==> src/rtl/eth_pkg.sv <==
// Shared Ethernet TX/RX constants: arbiter FSM encoding, frame limits, preamble bytes.
package eth_pkg;

  typedef logic [1:0] tx_state_t;

  localparam tx_state_t ST_IDLE  = 2'd0;
  localparam tx_state_t ST_GRANT = 2'd1;
  localparam tx_state_t ST_SEND  = 2'd2;
  localparam tx_state_t ST_IFG   = 2'd3;

  localparam int IFG_DEFAULT           = 12;
  localparam int START_TIMEOUT_DEFAULT = 16;
  localparam int MAX_FRAME_DEFAULT     = 1600;

  localparam logic [7:0] PREAMBLE_BYTE = 8'h55;
  localparam logic [7:0] SFD_BYTE      = 8'hD5;

  localparam logic OWN_ARP = 1'b0;
  localparam logic OWN_UDP = 1'b1;

  // Round-robin pick: on a tie the requester not served last wins.
  function automatic logic rr_pick(input logic arp, input logic udp, input logic last);
    if (arp && udp) return ~last;
    if (arp)        return OWN_ARP;
    return OWN_UDP;
  endfunction

endpackage

==> src/rtl/eth_tx_arbiter.sv <==
// Frame-level GMII TX arbiter between the ARP responder and UDP TX engine,
// with inter-frame gap, start timeout and runaway-frame watchdogs.
module eth_tx_arbiter
  import eth_pkg::*;
#(
  parameter int IFG_CYCLES       = IFG_DEFAULT,
  parameter int START_TIMEOUT    = START_TIMEOUT_DEFAULT,
  parameter int MAX_FRAME_CYCLES = MAX_FRAME_DEFAULT
) (
  input  logic       eth_txc,
  input  logic       rst_n,
  input  logic       arp_req,
  output logic       arp_gnt,
  input  logic       arp_tx_en,
  input  logic [7:0] arp_txd,
  input  logic       udp_req,
  output logic       udp_gnt,
  input  logic       udp_tx_en,
  input  logic [7:0] udp_txd,
  output logic       eth_tx_en,
  output logic [7:0] eth_txd,
  output logic       busy,
  output logic       tx_err
);

  localparam logic [15:0] IFG_LAST = 16'(IFG_CYCLES - 1);
  localparam logic [15:0] TO_LAST  = 16'(START_TIMEOUT - 1);
  localparam logic [15:0] LEN_LAST = 16'(MAX_FRAME_CYCLES - 1);

  tx_state_t   state_q, state_d;
  logic [15:0] cnt_q, cnt_d;
  logic        owner_q, owner_d;
  logic        last_q, last_d;
  logic        tx_en_q, tx_en_d;
  logic [7:0]  txd_q, txd_d;
  logic        tx_err_q, tx_err_d;

  // Only the owner's lane is ever looked at; the other requester is ignored.
  logic       sel_tx_en;
  logic [7:0] sel_txd;
  logic       start_to, len_hit, ifg_done;

  assign sel_tx_en = (owner_q == OWN_UDP) ? udp_tx_en : arp_tx_en;
  assign sel_txd   = (owner_q == OWN_UDP) ? udp_txd   : arp_txd;
  assign start_to  = (cnt_q == TO_LAST);
  assign len_hit   = (cnt_q == LEN_LAST);
  assign ifg_done  = (cnt_q == IFG_LAST);

  always_ff @(posedge eth_txc or negedge rst_n) begin
    if (!rst_n) begin
      state_q  <= ST_IDLE;
      cnt_q    <= '0;
      owner_q  <= OWN_ARP;
      last_q   <= OWN_UDP;
      tx_en_q  <= 1'b0;
      txd_q    <= '0;
      tx_err_q <= 1'b0;
    end else begin
      state_q  <= state_d;
      cnt_q    <= cnt_d;
      owner_q  <= owner_d;
      last_q   <= last_d;
      tx_en_q  <= tx_en_d;
      txd_q    <= txd_d;
      tx_err_q <= tx_err_d;
    end
  end

  always_comb begin
    state_d = state_q;
    owner_d = owner_q;
    last_d  = last_q;
    unique case (state_q)
      ST_IDLE: begin
        if (arp_req || udp_req) begin
          state_d = ST_GRANT;
          owner_d = rr_pick(arp_req, udp_req, last_q);
        end
      end
      ST_GRANT: begin
        if (sel_tx_en) begin
          state_d = ST_SEND;
          last_d  = owner_q;
        end else if (start_to) begin
          state_d = ST_IFG;
        end
      end
      ST_SEND: begin
        if (!sel_tx_en || len_hit) state_d = ST_IFG;
      end
      ST_IFG: begin
        if (ifg_done) state_d = ST_IDLE;
      end
      default: state_d = ST_IDLE;
    endcase
    // One shared counter, restarted on every state change and parked in IDLE.
    cnt_d = (state_d != state_q || state_q == ST_IDLE) ? 16'd0 : cnt_q + 16'd1;
  end

  always_comb begin
    tx_en_d  = 1'b0;
    txd_d    = 8'h00;
    tx_err_d = 1'b0;
    unique case (state_q)
      ST_GRANT: begin
        if (sel_tx_en) begin
          tx_en_d = 1'b1;
          txd_d   = sel_txd;
        end else if (start_to) begin
          tx_err_d = 1'b1;
        end
      end
      ST_SEND: begin
        if (sel_tx_en) begin
          if (len_hit) begin
            tx_err_d = 1'b1;
          end else begin
            tx_en_d = 1'b1;
            txd_d   = sel_txd;
          end
        end
      end
      default: ;
    endcase
  end

  assign arp_gnt   = (state_q == ST_GRANT || state_q == ST_SEND) && (owner_q == OWN_ARP);
  assign udp_gnt   = (state_q == ST_GRANT || state_q == ST_SEND) && (owner_q == OWN_UDP);
  assign busy      = (state_q != ST_IDLE);
  assign eth_tx_en = tx_en_q;
  assign eth_txd   = txd_q;
  assign tx_err    = tx_err_q;

endmodule

==> config.mk <==
export PLATFORM = ihp-sg13g2
export DESIGN_NAME = eth_tx_arbiter
export DESIGN_NICKNAME = d
export VERILOG_FILES = /design/src/rtl/eth_pkg.sv /design/src/rtl/eth_tx_arbiter.sv
export SDC_FILE = /design/constraint.sdc
export NUM_CORES = 1
export LEC_CHECK = 0
export BUFFER_PORTS_ARGS = -buffer_cell sg13g2_buf_4
export CAP_MARGIN = 40
export CORE_AREA = 20 20 94 97
export CTS_BUF_LIST = sg13g2_buf_8
export CTS_CLUSTER_DIAMETER = 200
export CTS_CLUSTER_SIZE = 8
export DETAILED_ROUTE_END_ITERATION = 16
export DIE_AREA = 0 0 114 117
export GPL_ROUTABILITY_DRIVEN = 1
export PLACE_DENSITY_LB_ADDON = 0.15
export REMOVE_ABC_BUFFERS = 1
export SYNTH_ARGS = -nofsm -noshare
export SYNTH_HDL_FRONTEND = slang
export SYNTH_SLANG_ARGS = --single-unit
export TNS_END_PERCENT = 5
==> constraint.sdc <==
create_clock -name eth_txc -period 1.55 [get_ports eth_txc]
set_input_delay 0.155 -clock eth_txc [delete_from_list [all_inputs] [get_ports eth_txc]]
set_output_delay 0.155 -clock eth_txc [all_outputs]
set_load 0.01 [all_outputs]
==> results.md, run 1 <==
- Status: complete, no violations
- Via count: 1,297
- Worst path top cell family by delay: simple AND/OR/NAND/NOR gates
- Crit path cell chain: nor4_2 -> nand4_1 -> a22oi_1 -> buf_1 -> a22oi_1
- RSZ-0062 raised after global routing: false
- Final nets: 241
- Leak pwr: 127 nW
- Highest clock rate: roughly 740 MHz
- DRT Pass-1 Iters: 4
- Die W: 114 um
- Synth warn: 1
- Cell mode on critical path: a22oi_1
- Die Span Y: 117 um
- GRT overflow: 0
- CORE AREA: 5270 um^2
- Post-CTS resize count: 0
- Num CTS Buffers: 9
- # hold bufs at CTS: 0
- Fin util: 0.691
- Crit path max fanout: 8
- CP max-delay cell: buf_1
- Final Hold Violating Endpoints: 0
- Least-Margin Pin Slew: 0.298 ns
- Hold WS: 0.173 ns
- P&R area growth vs syn: 24.7%
- Total die area: 13,300 um^2
- Max-cap violations: 0
- FF+latch count, synth: 30
- Worst rel slew slack: 0.881
- Post-DRT Antenna Nets: 0
- Pwr per Cell Area: 738 nW/um^2
- Well Taps: 0
- Final setup viols: 0
- First-pass GRT wire length: 8.62 mm
- Required time of the critical path: 1.59 ns
- I/O Buffers: 34
- CTS tree: built
- Reg2reg start: cnt_q[6]$_DFF_PN0_
- Total GRT Usage: 0.0602
- Post-synth top area share: 0.503
- Period utilisation layout: 0.867
- CP startpoint kind: flop
- Post-synth top area cell: dfrbpq_1
- Clock tree buffer depth: 2
- Worst r2r path cells: 5
- Flop2flop setup slack: 0.21 ns
- Clock root cell: buf_8
- I/O pin cnt: 35
- Clk slew on worst S/H paths: 0.02 ns
- Hold Path Origin: udp_req
- CP max stage delay: between 0.2 and 0.3 ns
- Wirelength per Cell: 24.2 um
- Htree depth: 3
- Share of layout cells above drive strength 1: 0.265
- Row cnt: 19
- Yosys cell types: 30
- Post-synthesis cell count: 166
- Post-Syn Area: 2920 um^2
- Crit path buffers/inverters: 1
- Pin count of the biggest net entering global routing: 9
- Terminus of the critical flop-to-flop path: cnt_q[15]$_DFF_PN0_
- Initial core utilization: 0.555
- Initial antenna violation count: 0
- Vias/cell: just under 6
- Post-synthesis sequential area ratio: 0.503
- Hold endpoint: owner_q$_DFFE_PN0P_
- Peak VDD IR: approximately 4.8 mV
- Commonest non-fill, non-tap cells in the layout: 34 x buf_4, 30 x dfrbpq_1, 16 x a21oi_1
- Crit end category: flop
- Crit path kind: flop to flop
- Tmin final: 1.34 ns
- Critical Path AT: between 1 and 1.5 ns
- Clk_skew: 0.00171 ns
- DPL Wire Length: 4.14 mm
- Worst skew pair latency: about 0.16 ns
- Area contributors post-synth: dfrbpq_1 50%, a21oi_2 5.5%, xnor2_1 5.5%, a21oi_1 5.0%, and2_1 4.0%
- Mean post-synth cell area: 17.6 um^2
- Worst Hold Class: input port to flop
- Most common cell after layout, fill and taps aside: buf_4
- Routability-driven placement congestion ratio: 0.467
- Sinks on the clock net: 30
- DR iter-0 viols: 61
- Hold path cells: 3
- Vias in the first global route: 1,392
- Detailed Route WL: 5.30 mm
- Max-fanout violation count: 0
- Number of setup buffers added after CTS: 0
- DR DRC count: 0
- Antenna cells: 0
- Max Slew Vio Count: 0
[routing by layer]
metal   GRT usage  wire, um  part of all wire
Metal2      0.155      3010              0.57
Metal4          0       101             0.019
Metal3     0.0924      2190              0.41
Metal5          0         0                 0
[synthesized netlist by cell type, drive strengths merged]
library cell,number
or3,1
nor3,11
nor2,3
nand3,7
xor2,2
dfrbpq,30
inv,7
or2,2
nand2,7
or4,1
o21ai,11
nor4,6
nand2b,3
buf,8
mux2,1
and3,2
xnor2,11
and4,3
a22oi,3
a21oi,27
nand4,3
and2,13
nor2b,2
a21o,2
[registers in the layout, summed over array words and instances (netlist names)]
register	flops
eth_tx_en	1
owner_q	1
tx_err	1
state_q	2
last_q	1
eth_txd	8
cnt_q	16
[cell type report]
type,instances,area [um^2]
Clock buffer,9,212
Clock inverter,2,10.9
Fill cell,255,1630
Inverter,7,38.1
Multi-Input combinational cell,121,1300
Sequential cell,30,1470
Timing Repair Buffer,50,611
[where the power goes]
group | total [W] | switching [W] | internal, W
Sequential | 0.00134 | 0.0000747 | 0.00126
Combinational | 0.000710 | 0.000399 | 0.000311
Clock | 0.000644 | 0.000216 | 0.000428
Total | 0.00269 | 0.000690 | 0.00200
[worst max-delay path by stage]
stage / start / end / slack (ns) / depth (start not counted)
CTS: cnt_q[0]$_DFF_PN0_ / cnt_q[15]$_DFF_PN0_ / 0.20 / 5
detailed placement: cnt_q[0]$_DFF_PN0_ / cnt_q[15]$_DFF_PN0_ / 0.21 / 5
floorplan: cnt_q[0]$_DFF_PN0_ / cnt_q[14]$_DFF_PN0_ / -0.003 / 4
finish: cnt_q[6]$_DFF_PN0_ / cnt_q[15]$_DFF_PN0_ / 0.21 / 5
global route: cnt_q[6]$_DFF_PN0_ / cnt_q[15]$_DFF_PN0_ / 0.1 / 5
global placement: cnt_q[0]$_DFF_PN0_ / cnt_q[15]$_DFF_PN0_ / 0.27 / 5
[cells by family after synthesis]
logic type,count (synthesis),synth area share
DFF,30,0.503
xor gates and xnor gates,13,0.0645
AOI/OAI and AO/OA,43,0.158
buffers and inverters,15,0.0515
and+or+nand+nor,64,0.217
muxes,1,0.00620
[stage by stage]
stage	power, W	setup slack (ns)	instances	setup TNS [ns]	instance area (um^2)
global placement	0.00204	0.270	208	0	3420
floorplan	0.00172	-0.00324	158	-0.00648	2810
global route	0.00284	0.0979	219	0	3650
CTS	0.00272	0.202	219	0	3650
finish	0.00269	0.207	219	0	3650
detailed placement	0.00207	0.211	208	0	3420
[worst register-to-register path, stage delays in order (launching register included)]
cell	delay [ns]
dfrbpq_1	0.23
nor4_2	0.22
nand4_1	0.21
a22oi_1	0.17
buf_1	0.26
a22oi_1	0.12
Power figures use the tool's default switching activity.
==> run 2: changes to the inputs <==
- BUFFER_PORTS_ARGS: -buffer_cell sg13g2_buf_4 -> -buffer_cell sg13g2_buf_2
==> run 2 against run 1 <==
  * Global-route usage shrank 0.33 points
  * Power shrank 2.4%
  * First-iteration DRC count grew 41%
  * Register-to-register slack is essentially flat
  * Critical path depth is the same
  * Final cell count shrank 0.46%
  * Maximum frequency shrank 0.98%
  * Flip-flop and latch count is the same
  * Core utilization shrank 3.6 points
  * Via count grew 0.31%
  * Die area is the same
==> results.md, run 2 (synthesis gave the netlist of run 1 again) <==
- DR top layer: Metal4 (unchanged)
- Htree depth: 3 (unchanged)
- Total die area: 13,300 um^2 (unchanged)
- Highest clock rate: 737 MHz (was 744 MHz)
- Vias/cell: 5.97 (was 5.92)
- P&R area growth vs syn: 18.2% (was 24.7%)
- Row cnt: 19 (unchanged)
- Crit path kind: flop to flop (unchanged)
- Terminus of the critical flop-to-flop path: cnt_q[2]$_DFF_PN0_ (was cnt_q[15]$_DFF_PN0_)
- Final nets: 240 (was 241)
- Crit path cell chain: and4_2 -> nand4_1 -> a22oi_1 -> buf_1 -> a21oi_1 (was nor4_2 -> nand4_1 -> a22oi_1 -> buf_1 -> a22oi_1)
- Least-Margin Pin Slew: 0.313 ns (was 0.298 ns)
- Metal3 WL post-DR: 2.02 mm (was 2.19 mm)
- Final setup viols: 0 (unchanged)
- Critical Path AT: 1.39 ns (was 1.38 ns)
- Clock root cell: buf_8 (unchanged)
- Crit path max fanout: 7 (was 8)
- Tmin final: 1.36 ns (was 1.34 ns)
- Max Slew Vio Count: 0 (unchanged)
- Worst r2r path cells: 5 (unchanged)
- Period utilisation layout: 0.875 (was 0.867)
- Pwr per Cell Area: 760 nW/um^2 (was 738 nW/um^2)
- Reg2reg start: cnt_q[0]$_DFF_PN0_ (was cnt_q[6]$_DFF_PN0_)
- WL Metal2: 2.94 mm (was 3.01 mm)
- Vias in the first global route: 1,346 (was 1,392)
- Commonest non-fill, non-tap cells in the layout: 36 x buf_2, 30 x dfrbpq_1, 16 x a21oi_1 (was 34 x buf_4, 30 x dfrbpq_1, 16 x a21oi_1)
- Initial core utilization: 0.555 (unchanged)
- Critical Path Sink: cnt_q[2]$_DFF_PN0_ (was cnt_q[15]$_DFF_PN0_)
- I/O Buffers: 34 (unchanged)
- Share of layout cells above drive strength 1: 0.271 (was 0.265)
- Clk_skew: 0.00167 ns (was 0.00171 ns)
- DRT Pass-1 Iters: 5 (was 4)
- CP max-delay cell: and4_2 (was buf_1)
- Routed length on Metal4: 93 um (was 101 um)
- CTS tree: built (unchanged)
- Post-CTS resize count: 0 (unchanged)
- Routability-driven placement congestion ratio: 0.466 (was 0.467)
- DPL Wire Length: 3.96 mm (was 4.14 mm)
- Max-fanout violation count: 0 (unchanged)
- Required time of the critical path: 1.58 ns (was 1.59 ns)
- Hold WS: 0.180 ns (was 0.173 ns)
- GRT overflow: 0 (unchanged)
- Worst rel slew slack: 0.875 (was 0.881)
- Leak pwr: 134 nW (was 127 nW)
- Status: complete, no violations (unchanged)
- Final Hold Violating Endpoints: 0 (unchanged)
- Max-cap violations: 0 (unchanged)
- Antenna cells: 0 (unchanged)
- Max reg flops: 16 (unchanged)
- Die W: 114 um (unchanged)
- Worst Hold Class: input port to flop (unchanged)
- Filler cells: 280 (was 255)
- Placed cell count: 207 (was 208)
- CORE AREA: 5270 um^2 (unchanged)
- # hold bufs at CTS: 0 (unchanged)
- RSZ-0062 raised after global routing: false (unchanged)
- CP max stage delay: 0.25 ns (was 0.26 ns)
- Number of setup buffers added after CTS: 0 (unchanged)
- Num CTS Buffers: 9 (unchanged)
- Well Taps: 0 (unchanged)
- Worst skew pair latency: 0.16 ns (about the same)
- Crit end category: flop (unchanged)
- Most flops, register: cnt_q (unchanged)
- Hold Path Origin: udp_req (unchanged)
- DR iter-0 viols: 86 (was 61)
- Clk slew on worst S/H paths: 0.02 ns (about the same)
- Initial antenna violation count: 0 (unchanged)
- Most common cell after layout, fill and taps aside: buf_2 (was buf_4)
- Wirelength per Cell: 23.2 um (was 24.2 um)
- Die Span Y: 117 um (unchanged)
- Crit path from: cnt_q[0]$_DFF_PN0_ (was cnt_q[6]$_DFF_PN0_)
- Peak VDD IR: 19.3 mV (was 4.82 mV)
- DR DRC count: 0 (unchanged)
- Pin count of the biggest net entering global routing: 9 (unchanged)
- Post-DRT Antenna Nets: 0 (unchanged)
- Total GRT Usage: 0.0570 (was 0.0602)
- Final Non-Filler Cells: 218 (was 219)
- CP startpoint kind: flop (unchanged)
- Detailed Route WL: 5.06 mm (was 5.30 mm)
- First-pass GRT wire length: 8.15 mm (was 8.62 mm)
- Flop2flop setup slack: 0.19 ns (was 0.21 ns)
- I/O pin cnt: 35 (unchanged)
- Via count: 1,301 (was 1,297)
- Clock tree buffer depth: 2 (unchanged)
- Sinks on the clock net: 30 (unchanged)
==> run 2: cell count changes in the layout (fill, tap and decap cells not counted) <==
cell,previous run,this run
buf_4,34,0
buf_2,1,36
buf_1,15,13
==> run 2: cell type report <==
cell class | count | area, um^2 | area share
Clock buffer | 9 | 212 | 0.0614
Clock inverter | 2 | 10.9 | 0.00315
Inverter | 7 | 38.1 | 0.0110
Multi-Input combinational cell | 121 | 1300 | 0.377
Sequential cell | 30 | 1470 | 0.425
Timing Repair Buffer | 49 | 421 | 0.122
==> run 2: metrics by stage <==
stage	setup TNS (ns)	utilization	cell area [um^2]	total power (W)	setup WS [ns]
after floorplan	-0.00648	-	2810	0.00172	-0.00324
after global placement	0	0.613	3230	0.00198	0.291
after detailed placement	0	0.613	3230	0.00199	0.222
after CTS	0	0.655	3460	0.00265	0.200
after global routing	0	0.655	3460	0.00276	0.0806
final	0	0.655	3460	0.00263	0.193
==> run 2: worst max-delay path: cells and delay by family, from the launching register on <==
kind / cells / cell delay [ns]
compound gates: 2 / 0.32
buf+inv: 1 / 0.22
simple gates: 2 / 0.45
flops: 1 / 0.23
==> run 2: worst min path at each step <==
stage          depth (start not counted)                  end
2_1_floorplan                          0   cnt_q[0]$_DFF_PN0_
3_3_place_gp                           1   cnt_q[0]$_DFF_PN0_
3_5_place_dp                           2   last_q$_DFFE_PN1P_
4_1_cts                                3  owner_q$_DFFE_PN0P_
5_1_grt                                3  owner_q$_DFFE_PN0P_
6_report                               3  owner_q$_DFFE_PN0P_
==> run 2: report_power, final <==
part           switching (W)  internal, W
Clock               0.000212     0.000428
Combinational       0.000399     0.000252
Sequential         0.0000730      0.00126
Total               0.000684      0.00194
==> run 2: layer usage <==
layer / vias up / global-route usage
Metal1: 717 / -
Metal2: 565 / 0.154
Metal4: 0 / 0
Metal3: 19 / 0.0816
Metal5: - / 0
==> run 3: changes to the inputs <==
- CORE_AREA: 20 20 94 97 -> 20 20 102 105
- DIE_AREA: 0 0 114 117 -> 0 0 122 125
==> run 3 against run 2 <==
  * Largest power group unchanged
  * Register-to-register slack is essentially flat
  * Non-clock buffer count grew 2
  * Largest cell class unchanged
  * Highest routed layer unchanged
  * Core utilization shrank 12 points
  * Critical endpoint is now cnt_q[14]$_DFF_PN0_
  * Worst hold slack is essentially flat
  * Clock-buffer cell count is the same
  * Sequential power is essentially flat
  * Final cell count grew 0.92%
==> results.md, run 3 (synthesis gave the netlist of run 1 again) <==
- CORE AREA: 6480 um^2 (was 5270 um^2)
- Max Slew Vio Count: 0 (unchanged)
- Die W: 122 um (was 114 um)
- Row cnt: 21 (was 19)
- Final setup viols: 0 (unchanged)
- Peak VDD IR: 6.15 mV (was 19.3 mV)
- Leak pwr: 204 nW (was 134 nW)
- Crit path max fanout: 7 (unchanged)
- Most common cell after layout, fill and taps aside: buf_2 (unchanged)
- Die Span Y: 125 um (was 117 um)
- Period utilisation layout: 0.870 (was 0.875)
- I/O pin cnt: 35 (unchanged)
- Total die area: 15,300 um^2 (was 13,300 um^2)
- Clock root cell: buf_8 (unchanged)
- Max-cap violations: 0 (unchanged)
- Crit path kind: flop to flop (unchanged)
- CTS tree: built (unchanged)
- Final Instance Area: 3470 um^2 (was 3460 um^2)
- # hold bufs at CTS: 0 (unchanged)
- Worst Hold Class: input port to flop (unchanged)
- GRT overflow: 0 (unchanged)
- Worst skew pair latency: 0.17 ns (was 0.16 ns)
- Max-fanout violation count: 0 (unchanged)
- Status: complete, no violations (unchanged)
- Final nets: 242 (was 240)
- Antenna cells: 0 (unchanged)
- Sinks on the clock net: 30 (unchanged)
- Highest clock rate: 742 MHz (was 737 MHz)
- Tot Pwr: 0.00264 W (was 0.00263 W)
- Routability-driven placement congestion ratio: 0.463 (was 0.466)
- Vias/cell: 5.99 (was 5.97)
- Clk_skew: 0.00261 ns (was 0.00167 ns)
- CP startpoint kind: flop (unchanged)
- Htree depth: 3 (unchanged)
- I/O Buffers: 34 (unchanged)
- Number of setup buffers added after CTS: 0 (unchanged)
- RSZ-0062 raised after global routing: false (unchanged)
- Tmin final: 1.35 ns (was 1.36 ns)
- Most flops, register: cnt_q (unchanged)
- Commonest non-fill, non-tap cells in the layout: 34 x buf_2, 30 x dfrbpq_1, 17 x buf_1 (was 36 x buf_2, 30 x dfrbpq_1, 16 x a21oi_1)
- P&R area growth vs syn: 18.5% (was 18.2%)
- Final Hold Violating Endpoints: 0 (unchanged)
- Clk slew on worst S/H paths: 0.03 ns (was 0.02 ns)
- Post-DP Area: 3240 um^2 (was 3230 um^2)
- Initial antenna violation count: 0 (unchanged)
- Least-Margin Pin Slew: 0.345 ns (was 0.313 ns)
- Vias in the first global route: 1,376 (was 1,346)
- DR DRC count: 0 (unchanged)
- Total GRT Usage: 0.0515 (was 0.0570)
- Filler cells: 376 (was 280)
- Required time of the critical path: 1.58 ns (about the same)
- Via count: 1,318 (was 1,301)
- Post-DRT Antenna Nets: 0 (unchanged)
- Post-CTS resize count: 0 (unchanged)
- DR iter-0 viols: 62 (was 86)
- First-pass GRT wire length: 8.53 mm (was 8.15 mm)
- DRT Pass-1 Iters: 4 (was 5)
- Wirelength per Cell: 24.1 um (was 23.2 um)
- Pin count of the biggest net entering global routing: 9 (unchanged)
- Share of layout cells above drive strength 1: 0.259 (was 0.271)
- Max reg flops: 16 (unchanged)
- DPL Wire Length: 4.24 mm (was 3.96 mm)
- Clock tree buffer depth: 2 (unchanged)
- Pwr per Cell Area: 763 nW/um^2 (was 760 nW/um^2)
- Detailed Route WL: 5.30 mm (was 5.06 mm)
- Fin util: 0.535 (was 0.655)
- Well Taps: 0 (unchanged)
- Initial core utilization: 0.452 (was 0.555)
- Critical Path AT: 1.38 ns (was 1.39 ns)
- Crit end category: flop (unchanged)
- Num CTS Buffers: 9 (unchanged)
- Worst rel slew slack: 0.862 (was 0.875)
[run 3: cell count changes in the layout (fill, tap and decap cells not counted), sizes merged]
cell,delta
buf,+2
[run 3: critical path: stages, from the launching register on]
cell and delay [ns]:
dfrbpq_1 0.23, and4_2 0.25, nand4_1 0.21, a22oi_1 0.17, buf_1 0.23, a22oi_1 0.12
[run 3: final timing paths]
check,slack [ns],from,to,cells past startpoint
worst max-delay path,0.20,cnt_q[0]$_DFF_PN0_,cnt_q[14]$_DFF_PN0_,5
worst min-delay path,0.18,arp_txd[0],eth_txd[0]$_DFF_PN0_,3
worst min register to register,0.32,cnt_q[0]$_DFF_PN0_,cnt_q[0]$_DFF_PN0_,1
min in group asynchronous,0.21,rst_n,last_q$_DFFE_PN1P_,1
max in group asynchronous,0.92,rst_n,cnt_q[8]$_DFF_PN0_,3
worst max register to register,0.20,cnt_q[0]$_DFF_PN0_,cnt_q[14]$_DFF_PN0_,5
[run 3: power breakdown]
group          switching, W  internal, W  total, W
sequential        0.0000738      0.00126   0.00134
clock              0.000222     0.000428  0.000651
combinational      0.000403     0.000254  0.000657
[run 3: through the flow]
step,worst slack [ns],setup TNS (ns),hold slack [ns],cells
2_1_floorplan,-0.00324,-0.00648,0.252,158
3_3_place_gp,0.331,0,0.302,209
3_5_place_dp,0.219,0,0.312,209
4_1_cts,0.207,0,0.170,220
5_1_grt,0.120,0,0.176,220
6_report,0.202,0,0.180,220
[run 3: final cells by class]
| class | instances | area [um^2] | share of cell area |
|---|---|---|---|
| Clock buffer | 9 | 212 | 0.0612 |
| Inverter | 7 | 38.1 | 0.0110 |
| Sequential cell | 30 | 1470 | 0.424 |
| Clock inverter | 2 | 10.9 | 0.00314 |
| Multi-Input combinational cell | 121 | 1300 | 0.376 |
| Timing Repair Buffer | 51 | 432 | 0.125 |
[run 3: per-layer routing]
metal	routed length, um	vias to the layer above	GRT usage
Metal1	-	722	-
Metal2	2980	582	0.134
Metal3	2230	14	0.0777
Metal4	95	0	0
Metal5	0	-	0
